--- src/rtl/shaft_odometer_pkg.sv ---
// Shared constants and target FSM encoding for the shaft odometer and its
// downstream drive state machine.
package shaft_odometer_pkg;

    typedef enum logic [1:0] {
        TGT_IDLE  = 2'b00,
        TGT_ARMED = 2'b01,
        TGT_DONE  = 2'b10
    } tgt_state_e;

    // Defaults assume a 50 MHz clock.
    localparam int unsigned DEF_DEBOUNCE_CYCLES     = 500;
    localparam int unsigned DEF_SPEED_WINDOW_CYCLES = 5_000_000;
    localparam int unsigned DEF_STALL_WINDOWS       = 3;

    localparam int unsigned ODO_DIST_W  = 16;
    localparam int unsigned ODO_SPEED_W = 8;

endpackage

--- src/rtl/shaft_odometer_if.sv ---
// Pulse-count target command/status bundle between the drive FSM (master)
// and the odometer (slave).
interface shaft_odometer_if
    import shaft_odometer_pkg::*;
#(
    parameter int unsigned DIST_W = ODO_DIST_W
);
    logic              targetValid;
    logic [DIST_W-1:0] targetPulses;
    logic              targetAbort;
    logic              targetBusy;
    logic              targetDone;

    modport master (
        output targetValid, targetPulses, targetAbort,
        input  targetBusy, targetDone
    );

    modport slave (
        input  targetValid, targetPulses, targetAbort,
        output targetBusy, targetDone
    );
endinterface

--- src/rtl/shaft_channel.sv ---
// One wheel: synchroniser, debounce, rising-edge tick, distance, per-window
// speed capture and stall detection.
module shaft_channel
    import shaft_odometer_pkg::*;
#(
    parameter int unsigned DEBOUNCE_CYCLES = DEF_DEBOUNCE_CYCLES,
    parameter int unsigned STALL_WINDOWS   = DEF_STALL_WINDOWS,
    parameter int unsigned DIST_W          = ODO_DIST_W,
    parameter int unsigned SPEED_W         = ODO_SPEED_W
) (
    input  logic               clk,
    input  logic               rst,
    input  logic               pulse_i,
    input  logic               motor_on_i,
    input  logic               clear_dist_i,
    input  logic               win_end_i,
    output logic               tick_o,
    output logic [DIST_W-1:0]  dist_o,
    output logic [SPEED_W-1:0] speed_o,
    output logic               stall_o
);
    localparam int unsigned DB_W = (DEBOUNCE_CYCLES > 1) ? $clog2(DEBOUNCE_CYCLES) : 1;
    localparam int unsigned ZC_W = (STALL_WINDOWS > 0) ? $clog2(STALL_WINDOWS + 1) : 1;
    localparam logic [DB_W-1:0] DB_LAST   = DB_W'(DEBOUNCE_CYCLES - 1);
    localparam logic [ZC_W-1:0] STALL_MAX = ZC_W'(STALL_WINDOWS);

    logic [1:0]         sync_q;
    logic [1:0]         seed_q, seed_d;
    logic               deb_q, deb_d;
    logic [DB_W-1:0]    db_cnt_q, db_cnt_d;
    logic               tick_q, rise;
    logic [DIST_W-1:0]  dist_q, dist_d;
    logic [SPEED_W-1:0] win_cnt_q, win_cnt_d, win_total;
    logic [SPEED_W-1:0] speed_q, speed_d;
    logic [ZC_W-1:0]    zero_cnt_q, zero_cnt_d;

    always_comb begin
        seed_d   = seed_q;
        deb_d    = deb_q;
        db_cnt_d = '0;
        // The first valid synchroniser sample after reset is adopted silently,
        // so a level already present at release never counts as a tick.
        if (seed_q != 2'd3) begin
            seed_d = seed_q + 2'd1;
            if (seed_q == 2'd2) deb_d = sync_q[1];
        end else if (sync_q[1] != deb_q) begin
            if (db_cnt_q == DB_LAST) deb_d = sync_q[1];
            else                     db_cnt_d = db_cnt_q + 1'b1;
        end
        rise = (seed_q == 2'd3) && !deb_q && deb_d;

        dist_d = dist_q;
        if (clear_dist_i)                dist_d = '0;
        else if (tick_q && dist_q != '1) dist_d = dist_q + 1'b1;

        win_total = (tick_q && win_cnt_q != '1) ? win_cnt_q + 1'b1 : win_cnt_q;
        win_cnt_d = win_end_i ? '0 : win_total;
        speed_d   = win_end_i ? win_total : speed_q;

        zero_cnt_d = zero_cnt_q;
        if (rise || !motor_on_i)
            zero_cnt_d = '0;
        else if (win_end_i && win_total == '0 && zero_cnt_q < STALL_MAX)
            zero_cnt_d = zero_cnt_q + 1'b1;
    end

    always_ff @(posedge clk) begin
        if (rst) begin
            sync_q     <= '0;
            seed_q     <= '0;
            deb_q      <= 1'b0;
            db_cnt_q   <= '0;
            tick_q     <= 1'b0;
            dist_q     <= '0;
            win_cnt_q  <= '0;
            speed_q    <= '0;
            zero_cnt_q <= '0;
        end else begin
            sync_q     <= {sync_q[0], pulse_i};
            seed_q     <= seed_d;
            deb_q      <= deb_d;
            db_cnt_q   <= db_cnt_d;
            tick_q     <= rise;
            dist_q     <= dist_d;
            win_cnt_q  <= win_cnt_d;
            speed_q    <= speed_d;
            zero_cnt_q <= zero_cnt_d;
        end
    end

    assign tick_o  = tick_q;
    assign dist_o  = dist_q;
    assign speed_o = speed_q;
    assign stall_o = (zero_cnt_q >= STALL_MAX);

endmodule

--- src/rtl/shaft_odometer.sv ---
// Dual-wheel shaft odometer: shared speed window, two wheel channels and the
// armed pulse-count target FSM used to time turns and back-ups.
module shaft_odometer
    import shaft_odometer_pkg::*;
#(
    parameter int unsigned DEBOUNCE_CYCLES     = DEF_DEBOUNCE_CYCLES,
    parameter int unsigned SPEED_WINDOW_CYCLES = DEF_SPEED_WINDOW_CYCLES,
    parameter int unsigned STALL_WINDOWS       = DEF_STALL_WINDOWS,
    parameter int unsigned DIST_W              = ODO_DIST_W,
    parameter int unsigned SPEED_W             = ODO_SPEED_W
) (
    input  logic               clk,
    input  logic               rst,
    input  logic               shaftPulseL,
    input  logic               shaftPulseR,
    input  logic               motorOn,
    input  logic               clearDist,
    shaft_odometer_if.slave    tgt,
    output logic [DIST_W-1:0]  distL,
    output logic [DIST_W-1:0]  distR,
    output logic [SPEED_W-1:0] speedL,
    output logic [SPEED_W-1:0] speedR,
    output logic               speedValid,
    output logic               stallL,
    output logic               stallR
);
    localparam int unsigned WIN_W = $clog2(SPEED_WINDOW_CYCLES + 1);
    localparam logic [WIN_W-1:0] WIN_LAST = WIN_W'(SPEED_WINDOW_CYCLES - 1);

    logic [WIN_W-1:0]  win_q;
    logic              win_end;
    logic              valid_q;
    logic              tick_l, tick_r;
    tgt_state_e        state_q, state_d;
    logic [DIST_W-1:0] target_q, target_d;
    logic [DIST_W-1:0] since_l_q, since_l_d;
    logic [DIST_W-1:0] since_r_q, since_r_d;
    logic              busy_q, done_q;

    assign win_end = (win_q == WIN_LAST);

    shaft_channel #(
        .DEBOUNCE_CYCLES (DEBOUNCE_CYCLES),
        .STALL_WINDOWS   (STALL_WINDOWS),
        .DIST_W          (DIST_W),
        .SPEED_W         (SPEED_W)
    ) u_left (
        .clk          (clk),
        .rst          (rst),
        .pulse_i      (shaftPulseL),
        .motor_on_i   (motorOn),
        .clear_dist_i (clearDist),
        .win_end_i    (win_end),
        .tick_o       (tick_l),
        .dist_o       (distL),
        .speed_o      (speedL),
        .stall_o      (stallL)
    );

    shaft_channel #(
        .DEBOUNCE_CYCLES (DEBOUNCE_CYCLES),
        .STALL_WINDOWS   (STALL_WINDOWS),
        .DIST_W          (DIST_W),
        .SPEED_W         (SPEED_W)
    ) u_right (
        .clk          (clk),
        .rst          (rst),
        .pulse_i      (shaftPulseR),
        .motor_on_i   (motorOn),
        .clear_dist_i (clearDist),
        .win_end_i    (win_end),
        .tick_o       (tick_r),
        .dist_o       (distR),
        .speed_o      (speedR),
        .stall_o      (stallR)
    );

    always_comb begin
        state_d   = state_q;
        target_d  = target_q;
        since_l_d = since_l_q;
        since_r_d = since_r_q;
        if (tgt.targetAbort) begin
            state_d = TGT_IDLE;
        end else if (tgt.targetValid) begin
            state_d   = TGT_ARMED;
            target_d  = tgt.targetPulses;
            since_l_d = '0;
            since_r_d = '0;
        end else begin
            unique case (state_q)
                TGT_ARMED: begin
                    if (since_l_q >= target_q && since_r_q >= target_q) state_d = TGT_DONE;
                    if (tick_l && since_l_q != '1) since_l_d = since_l_q + 1'b1;
                    if (tick_r && since_r_q != '1) since_r_d = since_r_q + 1'b1;
                end
                TGT_IDLE, TGT_DONE: ;
                default: state_d = TGT_IDLE;
            endcase
        end
    end

    always_ff @(posedge clk) begin
        if (rst) begin
            win_q     <= '0;
            valid_q   <= 1'b0;
            state_q   <= TGT_IDLE;
            target_q  <= '0;
            since_l_q <= '0;
            since_r_q <= '0;
            busy_q    <= 1'b0;
            done_q    <= 1'b0;
        end else begin
            win_q     <= win_end ? '0 : win_q + 1'b1;
            valid_q   <= win_end;
            state_q   <= state_d;
            target_q  <= target_d;
            since_l_q <= since_l_d;
            since_r_q <= since_r_d;
            busy_q    <= (state_d == TGT_ARMED);
            done_q    <= (state_d == TGT_DONE);
        end
    end

    assign speedValid     = valid_q;
    assign tgt.targetBusy = busy_q;
    assign tgt.targetDone = done_q;

endmodule

--- src/flat_wrapper.sv ---
// flat-port wrapper written by rule: the top's interface ports become plain ports
module shaft_odometer_flat import shaft_odometer_pkg::*;
#(
    parameter int unsigned DEBOUNCE_CYCLES     = DEF_DEBOUNCE_CYCLES,
    parameter int unsigned SPEED_WINDOW_CYCLES = DEF_SPEED_WINDOW_CYCLES,
    parameter int unsigned STALL_WINDOWS       = DEF_STALL_WINDOWS,
    parameter int unsigned DIST_W              = ODO_DIST_W,
    parameter int unsigned SPEED_W             = ODO_SPEED_W
)
  (clk, rst, shaftPulseL, shaftPulseR, motorOn, clearDist, distL, distR, speedL, speedR, speedValid, stallL, stallR, tgt_targetValid, tgt_targetPulses, tgt_targetAbort, tgt_targetBusy, tgt_targetDone);
  shaft_odometer_if #(.DIST_W(DIST_W)) tgt_i ();
  input  logic clk;
  input  logic rst;
  input  logic shaftPulseL;
  input  logic shaftPulseR;
  input  logic motorOn;
  input  logic clearDist;
  output logic [DIST_W-1:0] distL;
  output logic [DIST_W-1:0] distR;
  output logic [SPEED_W-1:0] speedL;
  output logic [SPEED_W-1:0] speedR;
  output logic speedValid;
  output logic stallL;
  output logic stallR;
  input wire logic [$bits(tgt_i.targetValid)-1:0] tgt_targetValid;
  input wire logic [$bits(tgt_i.targetPulses)-1:0] tgt_targetPulses;
  input wire logic [$bits(tgt_i.targetAbort)-1:0] tgt_targetAbort;
  output wire logic [$bits(tgt_i.targetBusy)-1:0] tgt_targetBusy;
  output wire logic [$bits(tgt_i.targetDone)-1:0] tgt_targetDone;
  assign tgt_i.targetValid = tgt_targetValid;
  assign tgt_i.targetPulses = tgt_targetPulses;
  assign tgt_i.targetAbort = tgt_targetAbort;
  assign tgt_targetBusy = tgt_i.targetBusy;
  assign tgt_targetDone = tgt_i.targetDone;
  shaft_odometer #(.DEBOUNCE_CYCLES(DEBOUNCE_CYCLES), .SPEED_WINDOW_CYCLES(SPEED_WINDOW_CYCLES), .STALL_WINDOWS(STALL_WINDOWS), .DIST_W(DIST_W), .SPEED_W(SPEED_W)) u_core (.clk(clk), .rst(rst), .shaftPulseL(shaftPulseL), .shaftPulseR(shaftPulseR), .motorOn(motorOn), .clearDist(clearDist), .tgt(tgt_i), .distL(distL), .distR(distR), .speedL(speedL), .speedR(speedR), .speedValid(speedValid), .stallL(stallL), .stallR(stallR));
endmodule
--- config.mk ---
export PLATFORM = ihp-sg13g2
export DESIGN_NAME = shaft_odometer_flat
export DESIGN_NICKNAME = d
export VERILOG_FILES = /design/src/rtl/shaft_odometer_pkg.sv /design/src/rtl/shaft_odometer_if.sv /design/src/rtl/shaft_channel.sv /design/src/rtl/shaft_odometer.sv /design/src/flat_wrapper.sv
export SDC_FILE = /design/constraint.sdc
export NUM_CORES = 1
export LEC_CHECK = 0
export ABC_AREA = 1
export BUFFER_PORTS_ARGS = -buffer_cell sg13g2_buf_2
export CORE_MARGIN = 25
export CORE_UTILIZATION = 45
export DETAILED_ROUTE_END_ITERATION = 6
export GPL_TIMING_DRIVEN = 1
export SYNTH_ARGS = -nofsm -noshare
export SYNTH_HDL_FRONTEND = slang
export SYNTH_SLANG_ARGS = --single-unit
--- constraint.sdc ---
create_clock -name clk -period 1.8 [get_ports clk]
set_input_delay 0.09 -clock clk [delete_from_list [all_inputs] [get_ports clk]]
set_output_delay 0.09 -clock clk [all_outputs]
set_load 0.01 [all_outputs]
# == Yosys cells after proc, flatten, opt, wreduce, memory -nomap -nowiden ==
# Cells that the tools add are included.
# Widths: inputs -> output; s select.
# totals
regBits,174
in_bits,24
output_inout_bits,53
word_cells,125
# classes
add_sub_neg,13
n_lt_le_gt_ge,6
eq_ne,21
n_mux,20
n_bitwise,3
n_reduce_logical,36
# ops
op,count
$mux 16,6
$add 16x1->16 const B,4
$ne 16x16->1 const B,4
$ge 16x16->1,2
$add 23x1->23 const B,1
$eq 23x23->1 const B,1
$add 9x1->9 const B,2
$eq 9x9->1 const B,2
$add 8x1->8 const B,2
$logic_not 8->1,2
$mux 8,2
$ne 8x8->1 const B,2
$logic_and 1x1->1,15
$eq 2x2->1 const B,6
$reduce_or 2->1,5
$add 2x1->2 const B,4
$mux 1,8
$reduce_or 4->1,2
$mux 2,3
$reduce_and 3->1,2
$reduce_bool 2->1,3
$eq 2x1->1 const B,2
$ge 2x2->1 const B,2
$lt 2x2->1 const B,2
other kinds (8),15

# == Depth between registers and ports, before layout ==
# Gate-level depths: netlist (run 1).
# depth
depth_word,7
mapped_depth,20

# == By module ==
# From an unflattened synthesis (run 1), not the netlist that was laid out.
# unflattened
cells_unflattened,1149
hier_area_um2,16603.0
# by_module_without_submodules
mod,n_inst,cells_per_inst,area_each_um2,seq_area_each_um2
shaft_channel,2,286,4329.2,2400.5
shaft_odometer,1,577,7944.7,3625.2

# == Least setup slack after synthesis (run 1) ==
# OpenSTA, ideal clock, no wires.
# synth_path
path_kind,flip-flop to flip-flop
startpoint,reg u_core.since_r_q[1]
endpoint,reg u_core.since_r_q[7]
setup_ps,122
t_arrival_ps,1547
slack_ps,131
stages_incl_launch_ff,21
n_path_buf,1
period_less_slack_ps,1669
path_cell_list,dfrbpq_1 -> nand2_2 -> nor2_2 -> nand2_1 -> nor2_2 -> nand2_2 -> nor2_2 -> nand2_2 -> nor2_2 -> nand2_1 -> nor2_2 -> nand2_2 -> nor2_2 -> nand2_2 -> nor2_2 -> nand2_2 -> nand2_2 -> nand2_2 -> buf_4 -> nand2_1 -> a21oi_1
# synth_between
elab_chain_cells,4
word_cells_on_any_way,8
cone_classes,add/sub (1); eq/ne (1); mux (3); reduce/logical (3)
# synth_lines
element,line_no,source
from (decl),shaft_odometer.sv:37,"logic [DIST_W-1:0] since_r_q, since_r_d;"
from (signal assigned),shaft_odometer.sv:119,since_r_q <= since_r_d;
$add 16x1->16 or $ne 16x16->1 (tied branches),shaft_odometer.sv:95,if (tick_r && since_r_q != '1) since_r_d = since_r_q + 1'b1;
$mux 16 or $logic_and 1x1->1 (tied branches),shaft_odometer.sv:95,
$mux 16 or $reduce_bool 2->1 (tied branches),-,
$mux 16 or $reduce_and 3->1 (tied branches),-,
# Parallel ways exist; a longest one is shown, timed or not. The select of a mux whose other input is x is not followed.
# A chain may end at the register's enable or synchronous reset.

# == Worst setup path in the final report (run 1) ==
# layout_path
startpoint,reg u_core.since_r_q[1]
endpoint,reg u_core.since_r_q[13]
# Same word-level chain as after synthesis.

==> results of run 1 <==
## repair_timing
item                                    4_1_cts  5_1_grt
setup buffers                                 3        9
gates resized for setup                       1       27
pin swaps                                     1       13
hold buffers                                 22        1
endpoints found under the setup margin       12       46
hold endpoints to repair                     25        1
## per-stage QoR
stage	worst slack [ns]	hold slack, ns	setup TNS [ns]	cell area, um2	utilization
final	-0.03331	0.02158	-0.1475	19620	0.5898
after global routing	-0.1180	0.01058	-1.462	19620	0.5898
after CTS	0.003772	0.003236	0	19420	0.5836
after global placement	0.02977	0.2454	0	17450	0.5245
after detailed placement	-0.001673	0.2480	-0.002290	17450	0.5245
after floorplan	0.1306	0.1801	0	16520	-
## worst min-delay path: stages
cell and delay (ns):
buf_2 0.05, o21ai_1 0.10, a21oi_1 0.08
## layout by cell type, fill, tap and decap left out, types with 3 or more instances in the layout
cell / synthesis / final
a22oi_1: 19 / 19
a21oi_1: 84 / 80
nor4_1: 10 / 9
xnor2_1: 10 / 10
nand2_1: 125 / 117
inv_1: 143 / 155
buf_2: 1 / 82
buf_16: 0 / 16
xor2_1: 4 / 4
o21ai_1: 44 / 44
nand3_1: 30 / 30
nand4_1: 13 / 13
tiehi: 1 / 172
and3_1: 3 / 3
and2_1: 9 / 9
dfrbpq_2: 0 / 3
buf_1: 22 / 61
nor3_1: 92 / 90
nand2b_1: 12 / 11
buf_8: 1 / 36
dlygate4sd3_1: 0 / 23
dfrbpq_1: 172 / 169
nand2_2: 11 / 19
nor2_2: 7 / 12
nor2b_1: 32 / 32
nor3_2: 4 / 6
a21oi_2: 1 / 5
nor2_1: 157 / 152
## worst max-delay path by stage
| stage | from | endpoint | slack, ns |
|---|---|---|---|
| 6_report | u_core.since_r_q[1] | u_core.since_r_q[13] | -0.03 |
| 5_1_grt | u_core.since_r_q[1] | u_core.since_r_q[13] | -0.12 |
| 4_1_cts | u_core.since_r_q[1] | u_core.since_r_q[14] | 0.004 |
| 3_5_place_dp | u_core.since_l_q[2] | u_core.since_l_q[7] | -0.002 |
| 3_3_place_gp | u_core.since_l_q[2] | u_core.since_l_q[2] | 0.03 |
| 2_1_floorplan | u_core.since_r_q[1] | u_core.since_r_q[7] | 0.13 |
## power by group through the flow
stage                     sequential (mW)  clock, mW  combinational (mW)
after detailed placement             5.29          0               0.246
after CTS                            5.24       3.98               0.280
after global routing                 5.24       4.17               0.331
after floorplan                      5.28          0               0.170
final                                5.25       3.90               0.290
after global placement               5.29          0               0.245
## sequential cells by signal (all words and copies together) (netlist names), 8 cells and up
register / flops
u_core.u_left.db_cnt_q: 9
u_core.u_right.win_cnt_q: 8
u_core.u_right.dist_o: 16
u_core.u_right.speed_o: 8
u_core.since_r_q: 16
u_core.since_l_q: 16
u_core.u_left.win_cnt_q: 8
u_core.u_left.speed_o: 8
u_core.target_q: 16
u_core.u_left.dist_o: 16
u_core.u_right.db_cnt_q: 9
u_core.win_q: 23
## routing by layer
layer   share of wire  up-vias  track usage
Metal3           0.44       93       0.1069
Metal2           0.54     3063       0.1645
Metal5              0        -            0
Metal4          0.017        0            0
Metal1              -     4001            -
## cell families (layout without fill, tap and decap cells)
group                     after synthesis  in the layout  share of synthesized area
AOI/OAI and AO/OA                     149            149                    0.09140
xor gates and xnor gates               14             14                    0.01330
buffers and inverters                 169            374                    0.06496
DFF                                   172            172                     0.5515
other                                   1            172                  0.0004750
and+or+nand+nor                       510            510                     0.2784
## final cells by class
cell class | instances | area, um2
clock buffers | 49 | 1504
multi-input cells | 673 | 5953
tie cells | 172 | 1248
fillers | 1810 | 13650
repair buffers | 169 | 1633
flip-flops and latches | 172 | 8432
inverters | 144 | 785.6
clock inverters | 12 | 65.32
==> impl_metrics.yaml, run 1 <==
power_and_ir_drop:
  p_sw_frac: 0.1537
  power_frac_seq: 0.556
  power_density_nw_per_um2: 481.1
  vdd_ir_drop_max_uv: 9756
  p_leak_nw: 952.8
  intPower_mw: 7.988
  p_comb_frac: 0.031
  netSwitchingPower_mw: 1.451
  total_power_mw: 9.440
  clock_power_share: 0.414
floorplanning:
  die_h_um: 234.3
  tapCellCount: 0
  io-pin-count: 77
  rows: 48
  core_um2: 33270
  die_width_um: 234.3
  dieArea_um2: 54880
  initial_core_util: 0.4593
detailed_routing:
  detail_route.wl_per_cell_um: 19.37
  drt-initial-drc-count: 318
  antenna_left: 0
  wl_metal2_mm: 14.56
  drt_pre_antenna_iters: 4
  wl_metal3_mm: 11.92
  num_vias: 7157
  drc: 0
  drt-total-wl_mm: 26.94
  metal4WireLength_um: 466
  vias_per_cell: 5.145
setup_path:
  crit_path_max_fanout: 5
  start_kind: "register"
  endpoint_kind: "register"
  max_stage_delay_ns: 0.19
  critPathBufInv: 1
  r2r_cells: 20
  r2r-end: "u_core.since_r_q[13]"
  cp_num_cells: 20
  cp_slowest_cell: "dfrbpq_2"
  worst_path_most_repeated_cell: "nand2_2"
  cp.arrival_ns: 2.09
  r2r_slack_ns: -0.03
  crit_chain: "nand2_2 -> nor2_2 -> nand2_2 -> nor2_2 -> nand2_2 -> nor2_2 -> nand2_2 -> nor2_2 -> nand2_2 -> nor2_2 -> nand2_2 -> nor2_2 -> nand2_2 -> nor2_2 -> nand2_2 -> nand2_2 -> nand2_2 -> buf_8 -> a21oi_1 -> nor2_1"
  worstReg2RegStart: "u_core.since_r_q[1]"
  cp.required_ns: 2.05
  crit_type: "register to register"
  crit_family: "simple AND/OR/NAND/NOR gates"
global_route:
  grt_pass1_vias: 7230
  grt_max_degree: 17
  grt_overflow_total: 0
  grt_antenna_before_repair: 0
  grt_pass1_wl_mm: 43.65
  track_usage: 0.06637
cells_and_area:
  drive_gt1_frac: 0.1316
  layout.cells.non_filler: 1391
  areaGrowthSynthToFinish_pct: 28.42
  nets: 1405
  diodes: 0
timing:
  worst_slack_ns: -0.03331
  drv_fanout: 1
  relSlewSlack: 0.8755
  fin_skew_ns: 0.007638
  fmax_ghz: 0.5455
  setup_viol: 13
  rsz0062_at_grt: "true"
  maxSlewViolCount: 0
  finalCriticalPeriod_ns: 1.833
  worst_pin_slew_ns: 0.3121
  finalCritPeriodShare: 1.019
  final_hold_viol_count: 0
clock_network:
  clk_latency_ns: 0.37
  htree_levels: 5
  clkSinkCount: 172
  path_clk_slew_ns: 0.03
  cts_tree: "done"
  root_buffer: "buf_8"
  numCtsBuffers: 49
  clock_path_buffers: 3
yosys:
  syn_avg_cell_area_um2: 15.05
  synth_cell_types: 32
  syn_inst: 1015
  seq_area_frac_synth: 0.5515
  yosysMostFrequentCell: "dfrbpq_1"
  ys.flop_type: "dfrbpq_1"
  synth_area_leaders: "dfrbpq_1, nor2_1, nand2_1"
  synth.top_cells.by_count: "dfrbpq_1, nor2_1, inv_1, nand2_1, nor3_1"
  yosys_register_bits: 172
  synth_top_area_frac: 0.5515
  synth_top_area_cell: "dfrbpq_1"
  synth_area_um2: 15280
  yosysWarnings: 1
run:
  cap_violations: 0
worst_hold_path:
  min_from: "tgt_targetPulses[15]"
  hold_path_class: "input port to register"
  hold_path_depth: 3
  min_to: "u_core.target_q[15]"
status:
  violations: "max-fanout violations, negative setup slack"
  status: "finished, violations left"
placement:
  dp_hpwl_mm: 20.56
  place.gp.congestion: 0.5126
  numPortBuffers: 76
  dp.cells: 1295
Note: power is estimated with default switching activity, not from simulation.
==> run 2: changes to the inputs <==
Settings changed: ABC_AREA 1 to 0, SETUP_SLACK_MARGIN set to 0.15.
==> run 2 against run 1 <==
Against the previous run: the run ends with max-fanout violations unresolved; first-iteration DRC count shrank 3.1%; wire length is the same; hold slack improved by 0.038 ns; flip-flop and latch count is the same; global-route usage fell by 0.43 points; sequential share of layout area down 0.31 points; final cell count is 6.1% lower; combinational power shrank 13%; fmax up 20%.
==> impl_metrics.yaml, run 2 <==
status:
  status: "finished, violations left"
  violations: "max-fanout violations"
clock_network:
  clkSinkCount: 172
  root_buffer: "buf_8"
  path_clk_slew_ns: 0.03
  clock_path_buffers: 3
  htree_levels: 5
  cts_tree: "done"
  numCtsBuffers: 49
  clk_latency_ns: 0.37
global_route:
  grt_pass1_wl_mm: 42.90
  grt_antenna_before_repair: 0
  track_usage: 0.06207
  grt_max_degree: 17
  grt_pass1_vias: 7052
  grt_overflow_total: 0
power_and_ir_drop:
  p_leak_nw: 1034
  total_power_mw: 9.392
  vdd_ir_drop_max_uv: 7148
  power_density_nw_per_um2: 475.5
detailed_routing:
  num_vias: 6834
  drt_pre_antenna_iters: 4
  drt-initial-drc-count: 308
  detail_route.wl_per_cell_um: 20.63
  antenna_left: 0
  wl_metal3_mm: 12.24
  drt-total-wl_mm: 26.94
  wl_metal2_mm: 14.52
  vias_per_cell: 5.233
  metal4WireLength_um: 183
  drc: 0
cells_and_area:
  drive_gt1_frac: 0.1179
  nets: 1320
  layout_common_cells: "dfrbpq_1, tiehi, nor2_1"
  largest-register: "u_core.win_q"
  areaGrowthSynthToFinish_pct: 23.47
  diodes: 0
  final_util: 0.5682
  largest_reg_flops: 23
yosys:
  yosysMostFrequentCell: "dfrbpq_1"
  synth.top_cells.by_count: "dfrbpq_1, nor2_1, nand2_1, a21oi_1, xnor2_1"
  synth_top_area_frac: 0.5267
  ys.flop_type: "dfrbpq_1"
  seq_area_frac_synth: 0.5267
  syn_avg_cell_area_um2: 16.48
  yosysWarnings: 1
  synth_cell_types: 35
  synth_top_area_cell: "dfrbpq_1"
  synth_area_um2: 16000
  yosys_register_bits: 172
  synth_area_leaders: "dfrbpq_1, nor2_1, xnor2_1"
  syn_inst: 971
timing:
  relSlewSlack: 0.8856
  setup_tns_ns: 0
  hold_slack_ns: 0.05987
  maxSlewViolCount: 0
  final_hold_viol_count: 0
  worst_pin_slew_ns: 0.2868
  worst_slack_ns: 0.2666
  finalCritPeriodShare: 0.8519
  fin_skew_ns: 0.008529
  setup_viol: 0
  drv_fanout: 1
  finalCriticalPeriod_ns: 1.533
  rsz0062_at_grt: "true"
  fmax_ghz: 0.6521
placement:
  place.gp.congestion: 0.5065
  numPortBuffers: 76
  dp_hpwl_mm: 20.41
  dpl_worst_slack_ns: 0.1653
floorplanning:
  die_width_um: 238.5
  io-pin-count: 77
  core_um2: 34760
  initial_core_util: 0.4602
  tapCellCount: 0
  rows: 49
  die_h_um: 238.5
  dieArea_um2: 56900
setup_path:
  r2r-end: "u_core.since_r_q[6]"
  crit_path_max_fanout: 6
  cp.arrival_ns: 1.77
  start_kind: "register"
  r2r_slack_ns: 0.27
  cp.required_ns: 2.04
  worstReg2RegStart: "u_core.since_r_q[8]"
  r2r_cells: 9
  endpoint_kind: "register"
  crit_type: "register to register"
worst_hold_path:
  min_to: "u_core.u_right.dist_o[3]"
  hold_path_class: "input port to register"
  hold_path_depth: 3
  min_from: "clearDist"
run:
  cap_violations: 0
## run 2: cell types whose count changed after synthesis, sizes merged, moves of 20 or more
cell,before,now
xor2,4,39
nor3,96,33
xnor2,10,50
buf,25,57
nand2b,12,32
inv,144,45
nand2,136,93
## run 2: cell families (layout without fill, tap and decap cells)
family,count (synthesis),after routing,synth area share
and+or+nand+nor,478,478,0.2594
xor gates and xnor gates,89,89,0.08076
DFF,172,172,0.5267
muxes,2,2,0.002268
other,1,172,0.0004537
AOI/OAI and AO/OA,127,127,0.07743
buffers and inverters,102,266,0.05297
## run 2: metrics by stage
stage	cells	cell area (um2)
after floorplan	1142	17240
after global placement	1208	17700
after detailed placement	1208	17700
after CTS	1291	19630
after global routing	1306	19750
final	1306	19750
## run 2: final cells by class
type | count | area, um2
clock buffers | 49 | 1504
inverters | 45 | 244.9
clock inverters | 12 | 65.32
tie cells | 172 | 1248
multi-input cells | 696 | 6721
fillers | 1922 | 15010
repair buffers | 160 | 1542
flip-flops and latches | 172 | 8426
## run 2: how the worst max path moves through the flow
stage	end	cells past startpoint	slack [ns]	startpoint
after floorplan	u_core.u_left.speed_o[5]	10	0.34	u_core.win_q[1]
after global placement	u_core.since_r_q[9]	8	0.25	u_core.since_r_q[3]
after detailed placement	u_core.since_r_q[6]	8	0.17	u_core.since_r_q[3]
after CTS	u_core.since_r_q[6]	8	0.15	u_core.since_r_q[3]
after global routing	u_core.since_r_q[7]	9	0.12	u_core.since_r_q[8]
final	u_core.since_r_q[6]	9	0.27	u_core.since_r_q[8]
## run 2: critical path, cell delays in order (launching register included)
cell and delay, ns:
dfrbpq_1 0.22, nand4_1 0.17, nor4_2 0.20, nand4_1 0.20, o21ai_1 0.13, buf_2 0.12, nand2_2 0.10, buf_2 0.15
nand2_1 0.05, a22oi_1 0.06
## run 2: layer usage
layer / share of wire / track usage / vias up
Metal1: - / - / 3839
Metal2: 0.54 / 0.1485 / 2944
Metal3: 0.45 / 0.1041 / 49
Metal4: 0.0068 / 0 / 2
Metal5: 0.00022 / 0 / -
## run 2: repair_timing
item / 4_1_cts / 5_1_grt
gates resized for setup: 0 / 4
setup endpoints to repair: 0 / 58
endpoints found under the hold margin: 25 / 0
setup buffers: 0 / 15
hold buffers: 22 / 0
## run 2: power by group
part,switching [mW],internal [mW]
sequential,0.0240,5.22
clock,1.24,2.65
combinational,0.150,0.103
total,1.42,7.97
==> run 3: changes to the inputs <==
Settings changed: CELL_PAD_IN_SITES_DETAIL_PLACEMENT set to 0, CELL_PAD_IN_SITES_GLOBAL_PLACEMENT set to 1, CORE_UTILIZATION 45 to 48, PLACE_DENSITY_LB_ADDON set to 0.1.
==> run 3 against run 2 <==
Against the previous run: global-route usage is 0.59 points higher; combinational power hardly changed; sequential power hardly changed; the flow still finishes with violations (max-fanout violations); wire length is 1.8% higher; final cell count is 0.61% lower; register-to-register slack worse by 0.05 ns; highest routed layer is now Metal4; count of clock-buffer cells in the layout stayed put.
==> impl_metrics.yaml, run 3 (synthesis results as in run 2) <==
power_and_ir_drop:
  p_leak_nw: 890.3
  power_density_nw_per_um2: 476.9
  total_power_mw: 9.394
  vdd_ir_drop_max_uv: 6851
setup_path:
  cp.arrival_ns: 1.83
  r2r_cells: 7
  endpoint: "u_core.win_q[18]"
  crit_chain: "and4_2 -> nand4_1 -> nor4_2 -> nand4_1 -> buf_1 -> xnor2_1 -> nor2_1"
  endpoint_kind: "register"
  r2r-end: "u_core.win_q[18]"
  worstReg2RegStart: "u_core.win_q[0]"
  max_stage_delay_ns: 0.25
  crit_family: "simple AND/OR/NAND/NOR gates"
  worst_path_most_repeated_cell: "nand4_1"
  critPathBufInv: 1
  start_kind: "register"
  cp_slowest_cell: "nor4_2"
  crit_type: "register to register"
  cp.required_ns: 2.04
  crit_path_max_fanout: 5
  crit_start: "u_core.win_q[0]"
  cp_num_cells: 7
  r2r_slack_ns: 0.21
detailed_routing:
  wl_metal3_mm: 12.71
  vias_per_cell: 5.354
  drc: 0
  metal4WireLength_um: 288
  wl_metal2_mm: 14.42
  drt_pre_antenna_iters: 4
  num_vias: 6950
  top_layer: "Metal4"
  antenna_left: 0
  drt-initial-drc-count: 223
  detail_route.wl_per_cell_um: 21.12
  drt-total-wl_mm: 27.42
floorplanning:
  core_um2: 32320
  die_h_um: 232.6
  rows: 47
  dieArea_um2: 54080
  tapCellCount: 0
  die_width_um: 232.6
  io-pin-count: 77
  initial_core_util: 0.4950
global_route:
  track_usage: 0.06799
  grt_pass1_vias: 7302
  grt_antenna_before_repair: 0
  grt_overflow_total: 0
  grt_pass1_wl_mm: 44.40
  grt_max_degree: 17
placement:
  place.gp.congestion: 0.5142
  placed_area_um2: 17670
  dp_hpwl_mm: 20.64
  numPortBuffers: 76
  dp.cells: 1206
status:
  status: "finished, violations left"
  violations: "max-fanout violations"
timing:
  setup_viol: 0
  worst_pin_slew_ns: 0.3386
  final_hold_viol_count: 0
  maxSlewViolCount: 0
  fin_skew_ns: 0.005152
  fmax_ghz: 0.6297
  finalCritPeriodShare: 0.8823
  setup_tns_ns: 0
  finalCriticalPeriod_ns: 1.588
  drv_fanout: 1
  rsz0062_at_grt: "false"
  relSlewSlack: 0.8650
clock_network:
  clock_path_buffers: 3
  cts_tree: "done"
  path_clk_slew_ns: 0.03
  numCtsBuffers: 49
  htree_levels: 5
  root_buffer: "buf_8"
  clkSinkCount: 172
  clk_latency_ns: 0.37
run:
  cap_violations: 0
cells_and_area:
  design_area_um2: 19700
  fillers: 1690
  final_util: 0.6095
  nets: 1312
  layout.cells.non_filler: 1298
  layout_common_cells: "dfrbpq_1, tiehi, nor2_1"
  multi_input_area_um2: 6726
  areaGrowthSynthToFinish_pct: 23.14
  diodes: 0
  drive_gt1_frac: 0.1156
  seqCellArea_um2: 8426
  largest_reg_flops: 23
  largest-register: "u_core.win_q"
worst_hold_path:
  hold_path_class: "input port to register"
## run 3: cell types whose count changed in the layout (fill, tap and decap cells not counted), sizes merged
cell         change
buf              -9
dlygate4sd3      +1
## run 3: layout make-up
type / instances / area share
Clock inverter: 12 / 0.003316
Clock buffer: 49 / 0.07636
Timing Repair Buffer: 152 / 0.07534
Inverter: 45 / 0.01243
Multi-Input combinational cell: 696 / 0.3414
Tie cell: 172 / 0.06337
Sequential cell: 172 / 0.4277
## run 3: how the worst min path moves through the flow
stage                                from                        to  slack, ns  depth (start not counted)
after global routing      tgt_targetValid       u_core.since_r_q[0]       0.04                          4
after floorplan               shaftPulseL   u_core.u_left.sync_q[0]       0.18                          1
final                     tgt_targetValid       u_core.since_r_q[0]       0.02                          4
after global placement        shaftPulseR  u_core.u_right.sync_q[0]       0.24                          2
after detailed placement      shaftPulseR  u_core.u_right.sync_q[0]       0.25                          2
after CTS                 tgt_targetValid       u_core.since_r_q[0]       0.01                          4
## run 3: per-layer routing
layer | track usage | vias to the layer above
Metal3 | 0.1140 | 53
Metal2 | 0.1628 | 3067
Metal4 | 0 | 0
Metal5 | 0 | -
Metal1 | - | 3830
## run 3: worst register-to-register path, stage delays in order (launching register included)
cell      delay (ns)
dfrbpq_1        0.23
and4_2          0.22
nand4_1         0.23
nor4_2          0.25
nand4_1         0.25
buf_1           0.13
xnor2_1         0.09
nor2_1          0.07
## run 3: power breakdown
group | switching [mW] | total [mW] | internal (mW)
Sequential | 0.0223 | 5.24 | 5.22
Clock | 1.25 | 3.90 | 2.65
Combinational | 0.154 | 0.255 | 0.101
## run 3: stage by stage
step           setup slack, ns  hold WS (ns)
6_report                0.2119       0.02492
5_1_grt                0.08936       0.03996
4_1_cts                 0.1601       0.01227
2_1_floorplan           0.3428        0.1801
3_5_place_dp            0.1827        0.2451
3_3_place_gp            0.2385        0.2441
## run 3: repair_timing
action / CTS / global route
setup buffers: 0 / 8
endpoints found under the setup margin: 0 / 53
hold endpoints to repair: 24 / 0
resized for setup: 0 / 4
hold buffers: 23 / 0
